Note: the PDK is modified. The flow below ran on IHP SG13G2 with a modified .lib file, in which the cells' delays, pin capacitances and power were randomly rescaled. The results are therefore not those of the original IHP SG13G2. The other PDK files (.lef, .gds, wire RC) are unchanged.

File: src/rtl/boot_pkg.sv
// Shared state encoding and image-format constants for the boot loader.
package boot_pkg;
   typedef enum logic [2:0] {HOLD, LEN0, LEN1, DATA, WRITE, RUN, ERROR} boot_state_t;
   localparam int LEN_BYTES  = 2;
   localparam int WORD_BYTES = 4;
endpackage

File: src/rtl/boot_loader_word_packer.sv
// Assembles little-endian bytes into an instruction word; updates on the load edge.
// Never stalls: accepts a byte on every load, o_last_byte flags the fourth byte.
module word_packer
   import boot_pkg::*;
(
   input  logic                    i_clk,
   input  logic                    i_rst,
   input  logic                    i_load,
   input  logic                    i_clear,
   input  logic [7:0]              i_byte,
   output logic [WORD_BYTES*8-1:0] o_word,
   output logic                    o_last_byte
);
   logic [1:0]              r_idx;
   logic [WORD_BYTES*8-1:0] r_word;

   always_ff @(posedge i_clk or posedge i_rst) begin
      if (i_rst) begin
         r_idx  <= '0;
         r_word <= '0;
      end else if (i_clear) begin
         r_idx <= '0;
      end else if (i_load) begin
         r_word[{r_idx, 3'b000} +: 8] <= i_byte;
         r_idx                        <= r_idx + 2'd1;
      end
   end

   assign o_word      = r_word;
   assign o_last_byte = (r_idx == 2'(WORD_BYTES - 1));
endmodule

File: src/rtl/boot_loader.sv
// Holds the core in reset while a length-prefixed image is streamed into IMEM, then releases it.
// One IMEM write cycle per 4 accepted bytes (peak 1 word / 5 cycles); rx_ready only in LEN0/LEN1/DATA.
module boot_loader
   import boot_pkg::*;
#(
   parameter  int data_size    = 1024,
   parameter  int address_size = 32,
   localparam int AW           = $clog2(data_size)
)(
   input  logic                    CLK,
   input  logic                    RESET,
   input  logic                    load_req,
   input  logic [7:0]              rx_data,
   input  logic                    rx_valid,
   output logic                    rx_ready,
   output logic                    imem_we,
   output logic [AW-1:0]           imem_waddr,
   output logic [address_size-1:0] imem_wdata,
   output logic                    core_rst_n,
   output logic                    busy,
   output logic                    err
);
   boot_state_t             r_state, w_next;
   logic [8*LEN_BYTES-1:0]  r_len;
   logic [AW:0]             r_cnt;
   logic [AW-1:0]           r_waddr;
   logic [address_size-1:0] r_wdata;
   logic                    r_core_rst_n;
   logic                    w_start, w_accept, w_last_byte, w_last_word;
   logic [8*LEN_BYTES-1:0]  w_len_n;
   logic [WORD_BYTES*8-1:0] w_word;

   assign w_start     = load_req && (r_state == HOLD || r_state == RUN || r_state == ERROR);
   assign w_accept    = rx_valid && rx_ready;
   assign w_len_n     = {rx_data, r_len[7:0]};
   // Counter is one bit wider than the address so a full-depth image ends cleanly.
   assign w_last_word = (32'(r_cnt) == 32'(r_len) - 32'd1);

   word_packer u_packer (
      .i_clk       (CLK),
      .i_rst       (RESET),
      .i_load      (w_accept && r_state == DATA),
      .i_clear     (w_start),
      .i_byte      (rx_data),
      .o_word      (w_word),
      .o_last_byte (w_last_byte)
   );

   always_ff @(posedge CLK or posedge RESET) begin
      if (RESET) r_state <= HOLD;
      else       r_state <= w_next;
   end

   always_comb begin
      w_next = r_state;
      case (r_state)
         HOLD, RUN, ERROR: if (load_req) w_next = LEN0;
         LEN0:  if (w_accept) w_next = LEN1;
         LEN1: begin
            if (w_accept) begin
               if (w_len_n == '0)                          w_next = RUN;
               else if (32'(w_len_n) > 32'(data_size))     w_next = ERROR;
               else                                        w_next = DATA;
            end
         end
         DATA:  if (w_accept && w_last_byte) w_next = WRITE;
         WRITE: w_next = w_last_word ? RUN : DATA;
         default: w_next = HOLD;
      endcase
   end

   always_comb begin
      rx_ready = 1'b0;
      imem_we  = 1'b0;
      busy     = 1'b0;
      err      = 1'b0;
      case (r_state)
         LEN0, LEN1, DATA: begin
            rx_ready = 1'b1;
            busy     = 1'b1;
         end
         WRITE: begin
            imem_we = 1'b1;
            busy    = 1'b1;
         end
         ERROR:   err = 1'b1;
         default: ;
      endcase
   end

   always_ff @(posedge CLK or posedge RESET) begin
      if (RESET) begin
         r_len        <= '0;
         r_cnt        <= '0;
         r_waddr      <= '0;
         r_wdata      <= '0;
         r_core_rst_n <= 1'b0;
      end else begin
         // Registered from next state so it tracks (state == RUN) without extra delay.
         r_core_rst_n <= (w_next == RUN);
         if (w_start) r_cnt <= '0;
         if (w_accept && r_state == LEN0) r_len[7:0]  <= rx_data;
         if (w_accept && r_state == LEN1) r_len[15:8] <= rx_data;
         if (w_accept && r_state == DATA && w_last_byte) r_waddr <= r_cnt[AW-1:0];
         if (r_state == WRITE) begin
            r_wdata <= address_size'(w_word);
            if (!w_last_word) r_cnt <= r_cnt + 1'b1;
         end
      end
   end

   // The packer holds the complete word only during WRITE; afterwards the captured copy holds.
   assign imem_wdata = (r_state == WRITE) ? address_size'(w_word) : r_wdata;
   assign imem_waddr = r_waddr;
   assign core_rst_n = r_core_rst_n;
endmodule

File: config.mk
export PLATFORM = ihp-sg13g2
export DESIGN_NAME = boot_loader
export DESIGN_NICKNAME = d
export VERILOG_FILES = /design/src/rtl/boot_pkg.sv /design/src/rtl/boot_loader_word_packer.sv /design/src/rtl/boot_loader.sv
export SDC_FILE = /design/constraint.sdc
export NUM_CORES = 1
export LEC_CHECK = 0
export ABC_AREA = 1
export ABC_CLOCK_PERIOD_IN_PS = 3400
export BUFFER_PORTS_ARGS = -buffer_cell sg13g2_buf_2
export CAP_MARGIN = 10
export CORE_ASPECT_RATIO = 2
export CORE_MARGIN = 20
export CORE_UTILIZATION = 59
export CTS_CLUSTER_DIAMETER = 150
export DETAILED_ROUTE_END_ITERATION = 6
export HOLD_SLACK_MARGIN = 0.02
export LIB_FILES = /design/modified/sg13g2_stdcell_typ_1p20V_25C.lib
export PLACE_DENSITY = 0.9
export SLEW_MARGIN = 40
export SYNTH_ARGS = -nofsm -noshare
export SYNTH_HDL_FRONTEND = slang
export SYNTH_HIERARCHICAL = 1
export SYNTH_SLANG_ARGS = --single-unit
File: constraint.sdc
create_clock -name CLK -period 3.4 [get_ports CLK]
set_clock_uncertainty 0.2 [all_clocks]
set_input_delay 0.34 -clock CLK [delete_from_list [all_inputs] [get_ports CLK]]
set_output_delay 0.34 -clock CLK [all_outputs]
set_load 0.01 [all_outputs]
File: ihp-sg13g2_excerpts/config.mk
# Excerpt of ihp-sg13g2/config.mk
# The design's config.mk overrides what is set with ?=.
export DONT_USE_CELLS += \
sg13g2_lgcp_1 \
sg13g2_sighold \
sg13g2_slgcp_1 \
sg13g2_dfrbp_2
export IO_PLACER_V ?= Metal2
export IO_PLACER_H ?= Metal3
export MIN_ROUTING_LAYER    ?= Metal2
export MAX_ROUTING_LAYER    ?= Metal5
File: ihp-sg13g2_excerpts/tech.lef
# Excerpt of ihp-sg13g2/lef/sg13g2_tech.lef
LAYER Metal1
  TYPE ROUTING ;
  DIRECTION HORIZONTAL ;
  PITCH 0.42 ;
  WIDTH 0.16 ;
END Metal1
LAYER Metal2
  TYPE ROUTING ;
  DIRECTION VERTICAL ;
  PITCH 0.48 ;
  WIDTH 0.20 ;
END Metal2
LAYER Metal3
  TYPE ROUTING ;
  DIRECTION HORIZONTAL ;
  PITCH 0.42 ;
  WIDTH 0.20 ;
END Metal3
LAYER Metal4
  TYPE ROUTING ;
  DIRECTION VERTICAL ;
  PITCH 0.48 ;
  WIDTH 0.20 ;
END Metal4
LAYER Metal5
  TYPE ROUTING ;
  DIRECTION HORIZONTAL ;
  PITCH 0.42 ;
  WIDTH 0.20 ;
END Metal5
# Excerpt of ihp-sg13g2/lef/sg13g2_stdcell.lef
SITE CoreSite
  CLASS CORE ;
  SIZE 0.48 BY 3.78 ;
END CoreSite
File: ihp-sg13g2_excerpts/setRC.tcl
# Excerpt of ihp-sg13g2/setRC.tcl
# Resistance in kohm and capacitance in pF, per um of wire. Final timing uses extracted values instead.
set_layer_rc -layer Metal2 -resistance 2.53519E-03 -capacitance 1.69121E-04
set_layer_rc -layer Metal3 -resistance 1.54329E-03 -capacitance 1.82832E-04
set_layer_rc -layer Metal4 -resistance 6.31424E-04 -capacitance 1.66454E-04
set_layer_rc -layer Metal5 -resistance 6.84051E-04 -capacitance 8.57431E-05
set_wire_rc -signal -resistance 2.07259E-03 -capacitance 1.73072E-04
set_wire_rc -clock -resistance 2.48603E-03 -capacitance 1.44812E-04
File: ihp-sg13g2_excerpts/modified/cells.lib
/* modified .lib (not the original values) */
/* An excerpt, not the whole library; the values are the modified ones that the flow read. It holds,
   for a selection of cell families, the type with the most instances after synthesis of run 1. It
   also covers part of the worst setup path after synthesis of run 1. Some of that path's arcs have
   their delay table, with only the index points near the path's slews and loads. Where several
   tables fit an arc's edges, the slowest sets its delay; tables that set no delay on this path are
   left out. The other tables are samples, cut to their first index points. Other cells, attributes
   and tables are omitted. */
/* /design/modified/sg13g2_stdcell_typ_1p20V_25C.lib (modified) */
library (sg13g2_stdcell_typ_1p20V_25C) {
  delay_model : table_lookup;
  capacitive_load_unit (1,pf);
  leakage_power_unit : "1pW";
  time_unit : "1ns";
  voltage_unit : "1V";
  nom_voltage : 1.2;
  power_lut_template (POWER_7x7ds1) {
    variable_1 : input_transition_time;
    variable_2 : total_output_net_capacitance;
  }
  lu_table_template (TIMING_DELAY_7x7ds1) {
    variable_1 : input_net_transition;
    variable_2 : total_output_net_capacitance;
  }
  power_lut_template (passive_POWER_7x1ds1) {
    variable_1 : input_transition_time;
  }
  cell (sg13g2_a21oi_1) {
    area : 9.072;
    cell_leakage_power : 99.595;
    pin (Y) {
      direction : "output";
      function : "!((A1*A2)+B1)";
      timing () {
        related_pin : "A1";
        timing_sense : negative_unate;
        timing_type : combinational;
        cell_rise (TIMING_DELAY_7x7ds1) {
          index_1 ("0.0186, 0.0966");
          index_2 ("0.001, 0.0234");
          values ( \
            "0.0426883, 0.16262", \
            "0.0661095, 0.192157" \
          );
        }
      }
    }
    pin (A1) {
      direction : "input";
      capacitance : 0.00241114;
      rise_capacitance : 0.00238874;
      fall_capacitance : 0.00243354;
    }
    pin (A2) {
      direction : "input";
      capacitance : 0.00243959;
      rise_capacitance : 0.00247666;
      fall_capacitance : 0.00240253;
    }
    pin (B1) {
      direction : "input";
      capacitance : 0.00230263;
      rise_capacitance : 0.00235904;
      fall_capacitance : 0.00224623;
    }
  }
  cell (sg13g2_buf_1) {
    area : 7.2576;
    cell_leakage_power : 90.4599;
    pin (X) {
      direction : "output";
      function : "A";
      timing () {
        related_pin : "A";
        timing_sense : positive_unate;
        timing_type : combinational;
        cell_fall (TIMING_DELAY_7x7ds1) {
          index_1 ("0.0186, 0.0966");
          index_2 ("0.001, 0.0234, 0.039, 0.0648");
          values ( \
            "0.0642919, 0.131627, 0.174184, 0.244205", \
            "0.104287, 0.173406, 0.216044, 0.28612" \
          );
        }
      }
    }
    pin (A) {
      direction : "input";
      capacitance : 0.00212759;
      rise_capacitance : 0.00215517;
      fall_capacitance : 0.00210001;
    }
  }
  cell (sg13g2_dfrbpq_1) {
    area : 48.9888;
    cell_leakage_power : 372.677;
    pin (Q) {
      direction : "output";
      function : "IQ";
      timing () {
        related_pin : "CLK";
        timing_sense : non_unate;
        timing_type : rising_edge;
        cell_fall (TIMING_DELAY_7x7ds1) {
          index_1 ("0.0186, 0.0966");
          index_2 ("0.001, 0.0234, 0.039");
          values ( \
            "0.103371, 0.140109, 0.1633", \
            "0.128569, 0.165392, 0.188674" \
          );
        }
      }
    }
    pin (CLK) {
      direction : "input";
      capacitance : 0.00191108;
      rise_capacitance : 0.00204885;
      fall_capacitance : 0.00175034;
      internal_power () {
        rise_power (passive_POWER_7x1ds1) {
          index_1 ("0.0186, 0.0966");
          values ( \
            "0.00972118, 0.00938124" \
          );
        }
      }
    }
    pin (D) {
      direction : "input";
      capacitance : 0.000979538;
      rise_capacitance : 0.000972576;
      fall_capacitance : 0.000986507;
    }
    pin (RESET_B) {
      direction : "input";
      capacitance : 0.0035098;
      rise_capacitance : 0.00351665;
      fall_capacitance : 0.00350408;
    }
    ff (IQ,IQN) {
      clear : "RESET_B'";
      clocked_on : "CLK";
      next_state : "D";
    }
  }
  cell (sg13g2_inv_1) {
    area : 5.4432;
    cell_leakage_power : 40.9521;
    pin (Y) {
      direction : "output";
      function : "!(A)";
      timing () {
        related_pin : "A";
        timing_sense : negative_unate;
        timing_type : combinational;
        cell_rise (TIMING_DELAY_7x7ds1) {
          index_1 ("0.0186, 0.0966, 0.174");
          index_2 ("0.001, 0.0234");
          values ( \
            "0.0220042, 0.0908397", \
            "0.0426217, 0.136296", \
            "0.0529215, 0.172302" \
          );
        }
      }
    }
    pin (A) {
      direction : "input";
      capacitance : 0.00252336;
      rise_capacitance : 0.0025689;
      fall_capacitance : 0.00247782;
    }
  }
  cell (sg13g2_mux2_1) {
    area : 18.144;
    cell_leakage_power : 216.778;
    pin (X) {
      direction : "output";
      function : "(!S*A0)+(S*A1)";
      timing () {
        related_pin : "S";
        timing_sense : negative_unate;
        timing_type : combinational;
        when : "(A0 * !A1)";
        cell_fall (TIMING_DELAY_7x7ds1) {
          index_1 ("0.0966, 0.174, 0.3294");
          index_2 ("0.001, 0.0234, 0.039");
          values ( \
            "0.177152, 0.245137, 0.282473", \
            "0.199064, 0.266928, 0.304418", \
            "0.230495, 0.298456, 0.335843" \
          );
        }
      }
      internal_power () {
        related_pin : "S";
        rise_power (POWER_7x7ds1) {
          index_1 ("0.0186, 0.0966, 0.174");
          index_2 ("0.001, 0.0234");
          values ( \
            "0.00671681, 0.00699845", \
            "0.00664922, 0.00691658", \
            "0.00662613, 0.0068411" \
          );
        }
      }
    }
    pin (A0) {
      direction : "input";
      capacitance : 0.0020298;
      rise_capacitance : 0.0020608;
      fall_capacitance : 0.0019988;
    }
    pin (A1) {
      direction : "input";
      capacitance : 0.00210577;
      rise_capacitance : 0.00213664;
      fall_capacitance : 0.00207489;
    }
    pin (S) {
      direction : "input";
      capacitance : 0.00368673;
      rise_capacitance : 0.00372051;
      fall_capacitance : 0.00365294;
    }
  }
  cell (sg13g2_nand2_1) {
    area : 7.2576;
    cell_leakage_power : 40.6228;
    pin (Y) {
      direction : "output";
      function : "!(A*B)";
      timing () {
        related_pin : "B";
        timing_sense : negative_unate;
        timing_type : combinational;
        cell_rise (TIMING_DELAY_7x7ds1) {
          index_1 ("0.0186, 0.0966, 0.174, 0.3294");
          index_2 ("0.001, 0.0234, 0.039");
          values ( \
            "0.0198593, 0.0676777, 0.100152", \
            "0.0391775, 0.100105, 0.13351", \
            "0.0494534, 0.126075, 0.16309", \
            "0.0630389, 0.166763, 0.213002" \
          );
        }
      }
      internal_power () {
        related_pin : "B";
        rise_power (POWER_7x7ds1) {
          index_1 ("0.0186, 0.0966, 0.174");
          index_2 ("0.001, 0.0234, 0.039");
          values ( \
            "0.0017647, 0.00189817, 0.00187584", \
            "0.00162669, 0.00177502, 0.00177972", \
            "0.00173194, 0.00171923, 0.0017528" \
          );
        }
      }
    }
    pin (A) {
      direction : "input";
      capacitance : 0.00282821;
      rise_capacitance : 0.00286909;
      fall_capacitance : 0.00278734;
    }
    pin (B) {
      direction : "input";
      capacitance : 0.00291856;
      rise_capacitance : 0.00303411;
      fall_capacitance : 0.002803;
    }
  }
  cell (sg13g2_nor2_1) {
    area : 7.2576;
    cell_leakage_power : 54.7295;
    pin (Y) {
      direction : "output";
      function : "!(A+B)";
      timing () {
        related_pin : "A";
        timing_sense : negative_unate;
        timing_type : combinational;
        cell_rise (TIMING_DELAY_7x7ds1) {
          index_1 ("0.0186, 0.0966, 0.174");
          index_2 ("0.001, 0.0234");
          values ( \
            "0.0360752, 0.148709", \
            "0.0564251, 0.175474", \
            "0.0674825, 0.198829" \
          );
        }
      }
    }
    pin (A) {
      direction : "input";
      capacitance : 0.00282783;
      rise_capacitance : 0.00280133;
      fall_capacitance : 0.00285434;
    }
    pin (B) {
      direction : "input";
      capacitance : 0.00271473;
      rise_capacitance : 0.00278328;
      fall_capacitance : 0.00264617;
    }
  }
  cell (sg13g2_o21ai_1) {
    area : 9.072;
    cell_leakage_power : 92.4472;
    pin (Y) {
      direction : "output";
      function : "!((A1+A2)*B1)";
      timing () {
        related_pin : "A1";
        timing_sense : negative_unate;
        timing_type : combinational;
        cell_rise (TIMING_DELAY_7x7ds1) {
          index_1 ("0.0186, 0.0966");
          index_2 ("0.001, 0.0234, 0.039");
          values ( \
            "0.0735256, 0.24599, 0.364082", \
            "0.104883, 0.281635, 0.400039" \
          );
        }
      }
    }
    pin (A1) {
      direction : "input";
      capacitance : 0.00232637;
      rise_capacitance : 0.00239028;
      fall_capacitance : 0.00226245;
    }
    pin (A2) {
      direction : "input";
      capacitance : 0.00230501;
      rise_capacitance : 0.002434;
      fall_capacitance : 0.00217603;
    }
    pin (B1) {
      direction : "input";
      capacitance : 0.00221464;
      rise_capacitance : 0.00227674;
      fall_capacitance : 0.00215255;
    }
  }
  cell (sg13g2_xnor2_1) {
    area : 14.5152;
    cell_leakage_power : 93.4882;
    pin (Y) {
      direction : "output";
      function : "!(A^B)";
      timing () {
        related_pin : "A";
        timing_sense : non_unate;
        timing_type : combinational;
        cell_rise (TIMING_DELAY_7x7ds1) {
          index_1 ("0.0186, 0.0966");
          index_2 ("0.001, 0.0234, 0.039");
          values ( \
            "0.0380773, 0.13049, 0.193443", \
            "0.0573565, 0.153008, 0.216215" \
          );
        }
      }
    }
    pin (A) {
      direction : "input";
      capacitance : 0.00432878;
      rise_capacitance : 0.00435433;
      fall_capacitance : 0.00430322;
    }
    pin (B) {
      direction : "input";
      capacitance : 0.003918;
      rise_capacitance : 0.0039344;
      fall_capacitance : 0.0039016;
    }
  }
}
(results with the modified .lib)
## The excerpt's cells in the synthesized netlist of run 1

Instances and area:

| cell | number | area (um2) |
|---|---|---|
| nand2_1 | 133 | 965.3 |
| dfrbpq_1 | 107 | 5241.8 |
| inv_1 | 41 | 223.2 |
| mux2_1 | 34 | 616.9 |
| nor2_1 | 27 | 196.0 |
| xnor2_1 | 22 | 319.3 |
| o21ai_1 | 21 | 190.5 |
| buf_1 | 11 | 79.8 |
| a21oi_1 | 9 | 81.6 |
| types not in the excerpt (15) | 100 | 1066.8 |
| all cells | 505 | 8981.2 |

## Slew, load and delay along the worst setup path after synthesis of run 1

OpenSTA, ideal clock, no wires.

| launch | value |
|---|---|
| kind | reg2out |
| clock arrival at the launching flip-flop | 0.0000 ns |

Arc by arc:

| cell | arc | edges | input slew (ns) | fanout | load capacitance (pF) | arc delay (ns) | arrival at the output (ns) |
|---|---|---|---|---|---|---|---|
| dfrbpq_1 | CLK -> Q | rise -> fall | 0.0000 | 1 | 0.0021 | 0.0992 | 0.0992 |
| buf_1 | A -> X | fall -> fall | 0.0118 | 8 | 0.0246 | 0.1312 | 0.2303 |
| nand2_1 | B -> Y | fall -> rise | 0.1016 | 7 | 0.0202 | 0.0929 | 0.3232 |
| buf_1 | A -> X | rise -> rise | 0.0786 | 10 | 0.0372 | 0.2196 | 0.5429 |
| mux2_1 | S -> X | rise -> fall | 0.1946 | 2 | 0.0110 | 0.2335 | 0.7764 |

| end of the path | value |
|---|---|
| data arrival time | 0.7764 ns |
| data required time | 2.8600 ns |
| path slack | 2.0836 ns |

(results with the modified .lib)
==> run summary, run 1 <==
Status - finished, violations left
Failing checks - fanout limit
Max transition margin - 88.5%
Critical path origin - r_state[2]
Die area - 27,300 sq um
Clock Latency Late Sink - 370 ps
Setup TNS - 0 ps
Fin crit share - 61.6%
Largest net degree at the start of global routing - 17
Pins over their fanout limit - 1
Drt first pass iters - 5
Final Max Slew Viols - 0
Dominant cells by area after synthesis - dfrbpq_1, nand2_1, mux2_1
Fmax - 478 MHz
Synth top area share - 58.4%
Antenna-violating nets left - 0
Hold worst-path end - imem_waddr[9]
Max_cap viols - 0
Final Setup Violations - 0
Arr. time, crit path - 1550 ps
Synth Area per Inst - 17.8 sq um
Tmin final - 2090 ps
R2R cell count - 14
Grt total ovfl - 0
R2r endpoint - u_packer/o_word[19]
Rows - 45
Worst Path Max Fanout - 8
Sink Count - 107
Min-delay src - imem_waddr[9]
Synth area leader - dfrbpq_1
Share of post-route cells with drive strength above 1 - 13.9%
Root Driver - buf_8
WL/cell - 28.2 um
Pin slew with the least headroom to its limit - 287 ps
CTS buffer count - 17
Gr usage total - 9.63%
Placed Area - 9540 sq um
Synth warn - 4
Peak supply drop - 4740 uV
Via count - 4,283
CP Launch Type - register
Setup repair bufs after CTS - 0
Worst EP required - 2860 ps
Reg clk slew, reported paths - 40 ps
H-tree levels - 4
RSZ-0062 raised after global routing - no
#FFs+latches synth - 107
Starting DRT DRC Count - 302
LEAKAGE - 234 nW
First-pass GRT wire length - 28.7 mm
Starting density of the core - 60.8%
HPWL Detailed - 12.6 mm
IO Count - 59
Fin nets - 670
CTS tree - built
Sequential area share after synthesis - 58.4%
Cells after synthesis - 505
Final instance area - 11,200 sq um
Number of inserted diodes - 0
Critical R2R Launch - r_state[1]
Mapped Nets - 517
Setup slack, reg-to-reg - 1530 ps
Layout area overhead - 25.0%
HP Class - register to register
GPL Wtd Cong - 0.505
Via density - 6.48
Tap Count - 0
# DRC - 0
Buffers on Ports - 58
Die H - 214 um
Hold depth - 2
Critical path endpoint category - primary output
Clock Path Buffers - 2
Pwr/cell area - 372 nW/um^2
Endpoints failing hold - 0
Vias in the first global route - 4,109
Mapped Area - 8980 sq um
Chip width - 127 um
Post-CTS resize count - 0
Critical path class - register to primary output
Distinct cell type count after synthesis - 24
Hold Buf Count CTS - 52
Initial antenna violation count - 0
Final WL - 18.6 mm
Core ar. - 14,800 sq um
==> synth_stat cells <==
cell	instances
a21oi_1	9
a22oi_1	1
buf_1	11
buf_16	2
buf_4	1
buf_8	2
dfrbpq_1	107
inv_1	41
inv_2	2
mux2_1	34
nand2_1	133
nand2_2	6
nand2b_1	5
nand3_1	56
nand4_1	10
nor2_1	27
nor2_2	7
nor2b_1	1
nor2b_2	1
nor3_1	4
nor3_2	1
nor4_1	1
o21ai_1	21
xnor2_1	22
==> state kept, by name, summed over array words and instances (netlist names) <==
register and count:
u_packer/r_idx 2, imem_waddr 10, u_packer/o_word 32, r_state 3, core_rst_n 1, r_len 16, r_wdata 32, r_cnt 11
==> layer usage <==
| layer | global-route usage, % | vias to the layer above | routed length (um) |
|---|---|---|---|
| Metal5 | 0 | - | 55 |
| Metal3 | 11.4 | 212 | 6510 |
| Metal2 | 28.5 | 2018 | 10500 |
| Metal4 | 0.934 | 11 | 1600 |
| Metal1 | - | 2042 | - |
==> how the worst max path moves through the flow <==
stage	to	slack (ps)	cells after the start
floorplan	core_rst_n	1830	1
global placement	u_packer/o_word[23]	1450	12
CTS	imem_wdata[16]	1320	6
global route	imem_wdata[12]	1180	6
finish	imem_wdata[12]	1310	5
detailed placement	u_packer/o_word[16]	1350	12
==> metrics by stage <==
step                      utilization [%]  power (mW)  setup slack, ps  hold slack [ps]  std cells
final                                76.0        4.17             1310             17.2        661
after global routing                 76.0        4.36             1180             33.2        661
after CTS                            75.6        4.13             1320             20.4        658
after detailed placement             64.6        2.99             1350            -17.2        584
after global placement               64.6        2.93             1450            -18.3        584
after floorplan                         -        2.67             1830            -26.0        505
==> logic make-up (layout without fill, tap and decap cells) <==
| group | Yosys count | in the layout | share of synthesized area [%] |
|---|---|---|---|
| simple gates | 252 | 252 | 22.8 |
| flops | 107 | 107 | 58.4 |
| buf+inv | 59 | 215 | 5.23 |
| mux | 34 | 34 | 6.87 |
| compound gates | 31 | 31 | 3.15 |
| xor+xnor | 22 | 22 | 3.56 |
==> where the power goes <==
part           switching [mW]  internal (mW)
sequential              0.143           2.02
combinational           0.553          0.486
clock                   0.315          0.660
==> placed cells by master (no fill, tap or decap), types with 5 or more instances in the layout <==
cell / count
nand2_2: 6
xnor2_1: 22
dlygate4sd3_1: 55
buf_16: 16
nor2_1: 27
buf_2: 58
nor2_2: 7
nand2_1: 133
mux2_1: 34
dfrbpq_1: 107
buf_1: 42
nand4_1: 10
inv_1: 41
o21ai_1: 21
nand2b_1: 5
a21oi_1: 9
nand3_1: 56
==> critical path, cell delays in order (launching register included) <==
cell and delay (ps):
dfrbpq_1 160, nand2_1 110, buf_1 250, buf_1 280
mux2_1 240, buf_2 120
==> cell type report <==
class,instances,area (sq um)
inverter,43,238
sequential,107,5240
clock buffer,22,786
multi-input combinational,339,3270
fill,527,3550
timing repair buffer,150,1690
Power figures use the tool's default switching activity.
==> inputs of run 2 (changes only) <==
--- a/config.mk
+++ b/config.mk
@@ -6,17 +6,17 @@
 export NUM_CORES = 1
 export LEC_CHECK = 0
 export ABC_AREA = 1
-export ABC_CLOCK_PERIOD_IN_PS = 3400
+export ABC_CLOCK_PERIOD_IN_PS = 1800
 export BUFFER_PORTS_ARGS = -buffer_cell sg13g2_buf_2
 export CAP_MARGIN = 10
 export CORE_ASPECT_RATIO = 2
 export CORE_MARGIN = 20
-export CORE_UTILIZATION = 59
+export CORE_UTILIZATION = 52
 export CTS_CLUSTER_DIAMETER = 150
 export DETAILED_ROUTE_END_ITERATION = 6
 export HOLD_SLACK_MARGIN = 0.02
 export LIB_FILES = /design/modified/sg13g2_stdcell_typ_1p20V_25C.lib
-export PLACE_DENSITY = 0.9
+export PLACE_DENSITY = 0.85
 export SLEW_MARGIN = 40
 export SYNTH_ARGS = -nofsm -noshare
 export SYNTH_HDL_FRONTEND = slang
==> constraint.sdc (replaced) <==
create_clock -name CLK -period 1.8 [get_ports CLK]
set_clock_uncertainty 0.2 [all_clocks]
set_input_delay 0.18 -clock CLK [delete_from_list [all_inputs] [get_ports CLK]]
set_output_delay 0.18 -clock CLK [all_outputs]
set_load 0.01 [all_outputs]
(results with the modified .lib)
==> run summary, run 2 (synthesis results as in run 1) <==
Status - finished, violations left
Failing checks - fanout limit
Clock Path Buffers - 2 (unchanged)
Critical path endpoint category - register
Most frequent cells in the layout - nand2_1, dfrbpq_1, buf_2, nand3_1, dlygate4sd3_1
Die H - 226 um (+5.3%)
Drt first pass iters - 5 (unchanged)
Pwr/cell area - 694 nW/um^2 (+87%)
Fin crit share - 93.4%
Rows - 48 (+6.7%)
Starting density of the core - 53.4% (-7.3 points)
Via count - 4,198 (-2.0%)
Antenna-violating nets left - 0 (unchanged)
HP Class - register to register
Fmax - 595 MHz
Final Non-Filler Cells - 674 (+2.0%)
Filler cells - 712 (+35%)
Clock Latency Late Sink - 360 ps (about the same)
Die area - 30,000 sq um (+10%)
Fin nets - 683 (+1.9%)
Gr usage total - 8.77% (-0.86 points)
Tmin final - 1680 ps
Critical R2R Launch - r_state[1]
H-tree levels - 4 (unchanged)
Setup slack, reg-to-reg - 180 ps (-1350 ps)
Worst EP required - 1880 ps (-980 ps)
Layout area overhead - 26.5%
Buffers on Ports - 58 (unchanged)
Crit-path cells - dlygate4sd3_1 -> buf_2 -> inv_1 -> nor4_1 -> inv_2 -> nor2_2 -> buf_1 -> nand2_2 -> buf_1 -> nand2_1 -> nand2_1
Arr. time, crit path - 1760 ps (+210 ps)
Slowest Stage Delay on Critical Path - 430 ps (+150 ps)
HPWL Detailed - 12.6 mm (-0.42%)
CP Launch Type - input port
Largest net degree at the start of global routing - 17 (unchanged)
Chip width - 133 um (+4.5%)
Starting DRT DRC Count - 290 (-4.0%)
Critical path origin - rx_valid
Reg clk slew, reported paths - 40 ps (about the same)
Number of inserted diodes - 0 (unchanged)
R2R cell count - 12 (-2)
CP bufs+invs - 6 (+3)
Core ar. - 16,800 sq um (+14%)
Total design power - 7.89 mW (+89%)
DRT Metal2 WL - 10.8 mm (+3.3%)
Final Setup Violations - 0 (unchanged)
WL/cell - 27.3 um (-3.3%)
Max_cap viols - 0 (unchanged)
Endpoints failing hold - 0 (unchanged)
Via density - 6.23 (-3.9%)
CTS tree - built
R2r endpoint - u_packer/o_word[15]
Crit path max-delay family - buffers and inverters
Grt total ovfl - 0 (unchanged)
Dpl cells - 593 (+1.5%)
Vias in the first global route - 4,052 (-1.4%)
Setup crit end - u_packer/o_word[15]
Root Driver - buf_8
Setup TNS - 0 ps (unchanged)
Worst Path Max Fanout - 8 (unchanged)
GPL Wtd Cong - 0.507 (+0.46%)
First-pass GRT wire length - 28.8 mm (+0.25%)
CTS buffer count - 17 (unchanged)
Sink Count - 107 (unchanged)
# DRC - 0 (unchanged)
Tap Count - 0 (unchanged)
Critical-path top delay cell - dlygate4sd3_1
Peak supply drop - 5540 uV (+17%)
Final Max Slew Viols - 0 (unchanged)
WL Metal4 - 1.19 mm (-26%)
IO Count - 59 (unchanged)
Top Metal Used - Metal5
Share of post-route cells with drive strength above 1 - 14.5% (+0.62 points)
Pin slew with the least headroom to its limit - 310 ps (+22.3 ps)
Final WL - 18.4 mm (-1.4%)
Most common cell after layout, fill and taps aside - nand2_1
WL Metal3 - 6.33 mm (-2.9%)
LEAKAGE - 313 nW (+34%)
Initial antenna violation count - 0 (unchanged)
Stages on worst setup path - 11 (+6)
Critical path class - input port to register
Pins over their fanout limit - 1 (unchanged)
Max transition margin - 87.7% (-0.89 points)
==> run 2: what timing repair did <==
| action | 4_1_cts | 5_1_grt |
|---|---|---|
| pin swaps | 0 | 1 |
| hold buffers | 56 | 0 |
| setup buffers | 0 | 3 |
| hold endpoints to repair | 71 | 0 |
| endpoints found under the setup margin | 15 | 13 |
| gates resized for setup | 1 | 1 |
==> run 2: how the worst min path moves through the flow <==
| stage | from | to | slack [ps] | cells past startpoint |
|---|---|---|---|---|
| after detailed placement | u_packer/o_word[15] | u_packer/o_word[15] | -20 | 2 |
| after floorplan | u_packer/o_word[24] | u_packer/o_word[24] | -30 | 2 |
| after CTS | imem_waddr[3] | imem_waddr[3] | 20 | 2 |
| after global placement | u_packer/o_word[31] | u_packer/o_word[31] | -20 | 2 |
| final | imem_waddr[3] | imem_waddr[3] | 20 | 2 |
| after global routing | imem_waddr[3] | imem_waddr[3] | 40 | 2 |
==> run 2: final cells by class <==
| cell class | instances | area (sq um) | share of cell area (%) |
|---|---|---|---|
| Inverter | 43 | 238 | 2.09 |
| Timing Repair Buffer | 163 | 1830 | 16.1 |
| Clock buffer | 22 | 786 | 6.91 |
| Sequential cell | 107 | 5240 | 46.1 |
| Multi-Input combinational cell | 339 | 3270 | 28.8 |
==> run 2: stage by stage <==
step           utilization, %  area [sq um]  hold slack (ps)  setup slack, ps
2_1_floorplan               -          8980            -26.0              394
3_3_place_gp             57.3          9640            -19.8              305
3_5_place_dp             57.3          9640            -17.9              231
4_1_cts                  67.5         11300             23.0             67.3
5_1_grt                  67.6         11400             35.4           -0.827
6_report                 67.6         11400             22.6              119
==> run 2: power by group <==
group	total [mW]	switching, mW	internal, mW
clock	1.83	0.586	1.25
combinational	1.99	1.06	0.928
sequential	4.07	0.257	3.81
==> run 2: routing by layer <==
metal | global-route usage [%] | vias to the layer above
Metal5 | 0 | -
Metal4 | 0.0780 | 6
Metal3 | 10.3 | 183
Metal2 | 26.8 | 1929
Metal1 | - | 2080
==> run 2: tightest hold or removal path: stages, from the launching register on <==
cell and delay [ps]:
dfrbpq_1 120, nand2_1 30, o21ai_1 50
==> inputs of run 3 (changes only) <==
--- a/config.mk
+++ b/config.mk
@@ -5,7 +5,6 @@
 export SDC_FILE = /design/constraint.sdc
 export NUM_CORES = 1
 export LEC_CHECK = 0
-export ABC_AREA = 1
 export ABC_CLOCK_PERIOD_IN_PS = 1800
 export BUFFER_PORTS_ARGS = -buffer_cell sg13g2_buf_2
 export CAP_MARGIN = 10
@@ -14,6 +13,7 @@
 export CORE_UTILIZATION = 52
 export CTS_CLUSTER_DIAMETER = 150
 export DETAILED_ROUTE_END_ITERATION = 6
+export GPL_TIMING_DRIVEN = 0
 export HOLD_SLACK_MARGIN = 0.02
 export LIB_FILES = /design/modified/sg13g2_stdcell_typ_1p20V_25C.lib
 export PLACE_DENSITY = 0.85
(results with the modified .lib)
==> run summary, run 3 <==
Core ar. - 16,600 sq um (-1.0%)
IO Count - 59 (unchanged)
HP Class - register to register
Endpoints failing hold - 0 (unchanged)
Fmax - 554 MHz (-6.9%)
Top post-synthesis cells by count - dfrbpq_1, mux2_1, nand2_1
Share of post-route cells with drive strength above 1 - 21.4% (+6.8 points)
Mapped Area - 8830 sq um (-1.6%)
Peak supply drop - 12,000 uV (+120%)
Vias in the first global route - 3,694 (-8.8%)
Cells after synthesis - 389 (-23%)
Final hold slack - 40.4 ps (+17.8 ps)
Drt first pass iters - 4 (-1)
Crit-path cells - buf_1 -> buf_1 -> nand2_1 -> o21ai_1 -> nand3b_1 -> or4_1 -> o21ai_1 -> buf_2 -> buf_8 -> a21o_1
CTS buffer count - 17 (unchanged)
Grt total ovfl - 0 (unchanged)
Mapped Nets - 401 (-22%)
Final Setup Violations - 8 (+8)
H-tree levels - 4 (unchanged)
Via count - 3,740 (-11%)
Tap Count - 0 (unchanged)
Critical path class - register to register
First-pass GRT wire length - 26.4 mm (-8.2%)
Synth top area share - 59.3% (+0.97 points)
Starting DRT DRC Count - 206 (-29%)
Gr usage total - 8.13% (-0.64 points)
Filler cells - 704 (-1.1%)
Min-delay src - imem_waddr[6]
Sink Count - 107 (unchanged)
Via density - 6.89 (+11%)
Fin crit share - 100% (+6.9 points)
Buffers on Ports - 58 (unchanged)
Pins over their fanout limit - 1 (unchanged)
Crit path max-delay family - buffers and inverters
#FFs+latches synth - 107 (unchanged)
Synth warn - 4 (unchanged)
Worst EP required - 1880 ps (about the same)
Chip width - 132 um (-0.58%)
Starting density of the core - 53.1% (-0.32 points)
Tmin final - 1810 ps (+124 ps)
Sequential area share after synthesis - 59.3% (+0.97 points)
CTS tree - built
Layout area overhead - 27.2%
Initial antenna violation count - 0 (unchanged)
Setup slack, reg-to-reg - -5 ps (-190 ps)
Synth area leader - dfrbpq_1
Final core utilization - 67.6% (about the same)
Predominant post-synthesis flop cell - dfrbpq_1
Hold depth - 1 (-1)
Slowest Stage Delay on Critical Path - 230 ps (-200 ps)
Pin slew with the least headroom to its limit - 275 ps (-34.8 ps)
Reg area - 5250 sq um (+0.21%)
Critical path endpoint category - register
DRT Metal2 WL - 10.2 mm (-5.3%)
Synth Area per Inst - 22.7 sq um (+28%)
WL/cell - 32.9 um (+21%)
Largest net degree at the start of global routing - 17 (unchanged)
Max_cap viols - 0 (unchanged)
Area of the multi-input gates - 3440 sq um (+5.2%)
Critical R2R Launch - r_cnt[0]
LEAKAGE - 316 nW (+1.1%)
Most frequent cells in the layout - dfrbpq_1, mux2_1, buf_1, buf_2, buf_16
Critical-path top delay cell - or4_1
RSZ-0062 raised after global routing - yes
Root Driver - buf_8
WL Metal3 - 6.52 mm (+3.1%)
Worst setup margin - -5.20 ps (-124 ps)
Worst Path Max Fanout - 8 (unchanged)
Most common cell after layout, fill and taps aside - dfrbpq_1
CP Launch Type - register
# DRC - 0 (unchanged)
Number of inserted diodes - 0 (unchanged)
Die H - 224 um (-0.68%)
Arr. time, crit path - 1890 ps (+130 ps)
Clock Path Buffers - 2 (unchanged)
Distinct cell type count after synthesis - 32 (+33%)
CP bufs+invs - 4 (-2)
Most numerous cell in the Yosys netlist - dfrbpq_1
GPL Wtd Cong - 0.507 (about the same)
Final Max Slew Viols - 0 (unchanged)
Dominant cells by area after synthesis - dfrbpq_1, mux2_1, a21o_1
WL Metal4 - 1.07 mm (-9.8%)
Pwr/cell area - 685 nW/um^2 (-1.3%)
R2R cell count - 10 (-2)
Fin nets - 552 (-19%)
HPWL Detailed - 12.7 mm (+0.53%)
Clock Latency Late Sink - 360 ps (about the same)
Hold worst-path end - imem_waddr[6]
Antenna-violating nets left - 0 (unchanged)
Status - finished, violations left
R2r endpoint - r_cnt[3]
Reg clk slew, reported paths - 40 ps (about the same)
Failing checks - fanout limit, setup timing
Die area - 29,600 sq um (-1.2%)
Max transition margin - 89.0% (+1.4 points)
Final WL - 17.8 mm (-2.9%)
Rows - 48 (unchanged)
==> run 3: worst max path at each step <==
stage / endpoint / cells past startpoint / start / slack (ps)
final: r_cnt[3] / 10 / r_cnt[0] / -5
after floorplan: r_cnt[6] / 8 / r_len[1] / 250
after global placement: r_wdata[5] / 2 / RESET / -160
after CTS: imem_wdata[24] / 8 / r_state[2] / -1
after detailed placement: imem_wdata[24] / 8 / r_state[1] / -230
after global routing: r_cnt[3] / 10 / r_cnt[1] / -100
==> run 3: area by class of cell <==
cell class              instances  share of cell area [%]
flip-flops and latches        107                    46.7
multi-input cells             254                    30.6
repair buffers                133                    12.9
clock buffers                  22                    6.99
plain buffers                  16                    2.18
inverters                      11                   0.549
==> run 3: kinds of logic (layout without fill, tap and decap cells) <==
kind of cell | Yosys count | in the layout | synth area share (%)
mux | 92 | 92 | 18.9
simple gates | 107 | 107 | 12.0
buf+inv | 28 | 182 | 2.30
xor+xnor | 16 | 16 | 2.63
flops | 107 | 107 | 59.3
compound gates | 39 | 39 | 4.84
==> run 3: worst register-to-register path, stage delays in order (launching register included) <==
cell      delay, ps
dfrbpq_1        110
buf_1            80
buf_1           210
nand2_1         130
o21ai_1         160
nand3b_1        130
or4_1           230
o21ai_1         120
buf_2           150
buf_8           110
a21o_1           90
==> run 3: where the power goes <==
part	total, mW	switching, mW	internal, mW
clock network	1.82	0.571	1.25
registers	4.03	0.277	3.75
logic	1.85	0.873	0.979
==> run 3: metrics by stage <==
stage / instance area (sq um) / setup TNS [ps] / power [mW] / cells / setup slack (ps)
after global routing: 11200 / -1350 / 8.02 / 543 / -96.9
after floorplan: 8830 / 0 / 4.87 / 389 / 249
final: 11200 / -23.7 / 7.70 / 543 / -5.20
after CTS: 10800 / -1.32 / 7.45 / 522 / -1.32
after global placement: 9360 / -10430 / 5.34 / 447 / -161
after detailed placement: 9590 / -6150 / 5.48 / 478 / -229
==> run 3: what timing repair did <==
item	CTS	global route
hold endpoints to repair	55	0
gates resized for setup	33	25
pin swaps	3	8
hold buffers	14	0
setup buffers	8	24
cloned	0	0
endpoints found under the setup margin	54	37
==> run 3: per-layer routing <==
| metal | up-vias | global-route usage [%] | share of wire [%] |
|---|---|---|---|
| Metal4 | 0 | 0.423 | 6.0 |
| Metal1 | 1797 | - | - |
| Metal2 | 1760 | 23.4 | 57 |
| Metal3 | 183 | 10.3 | 37 |
| Metal5 | - | 0 | 0 |
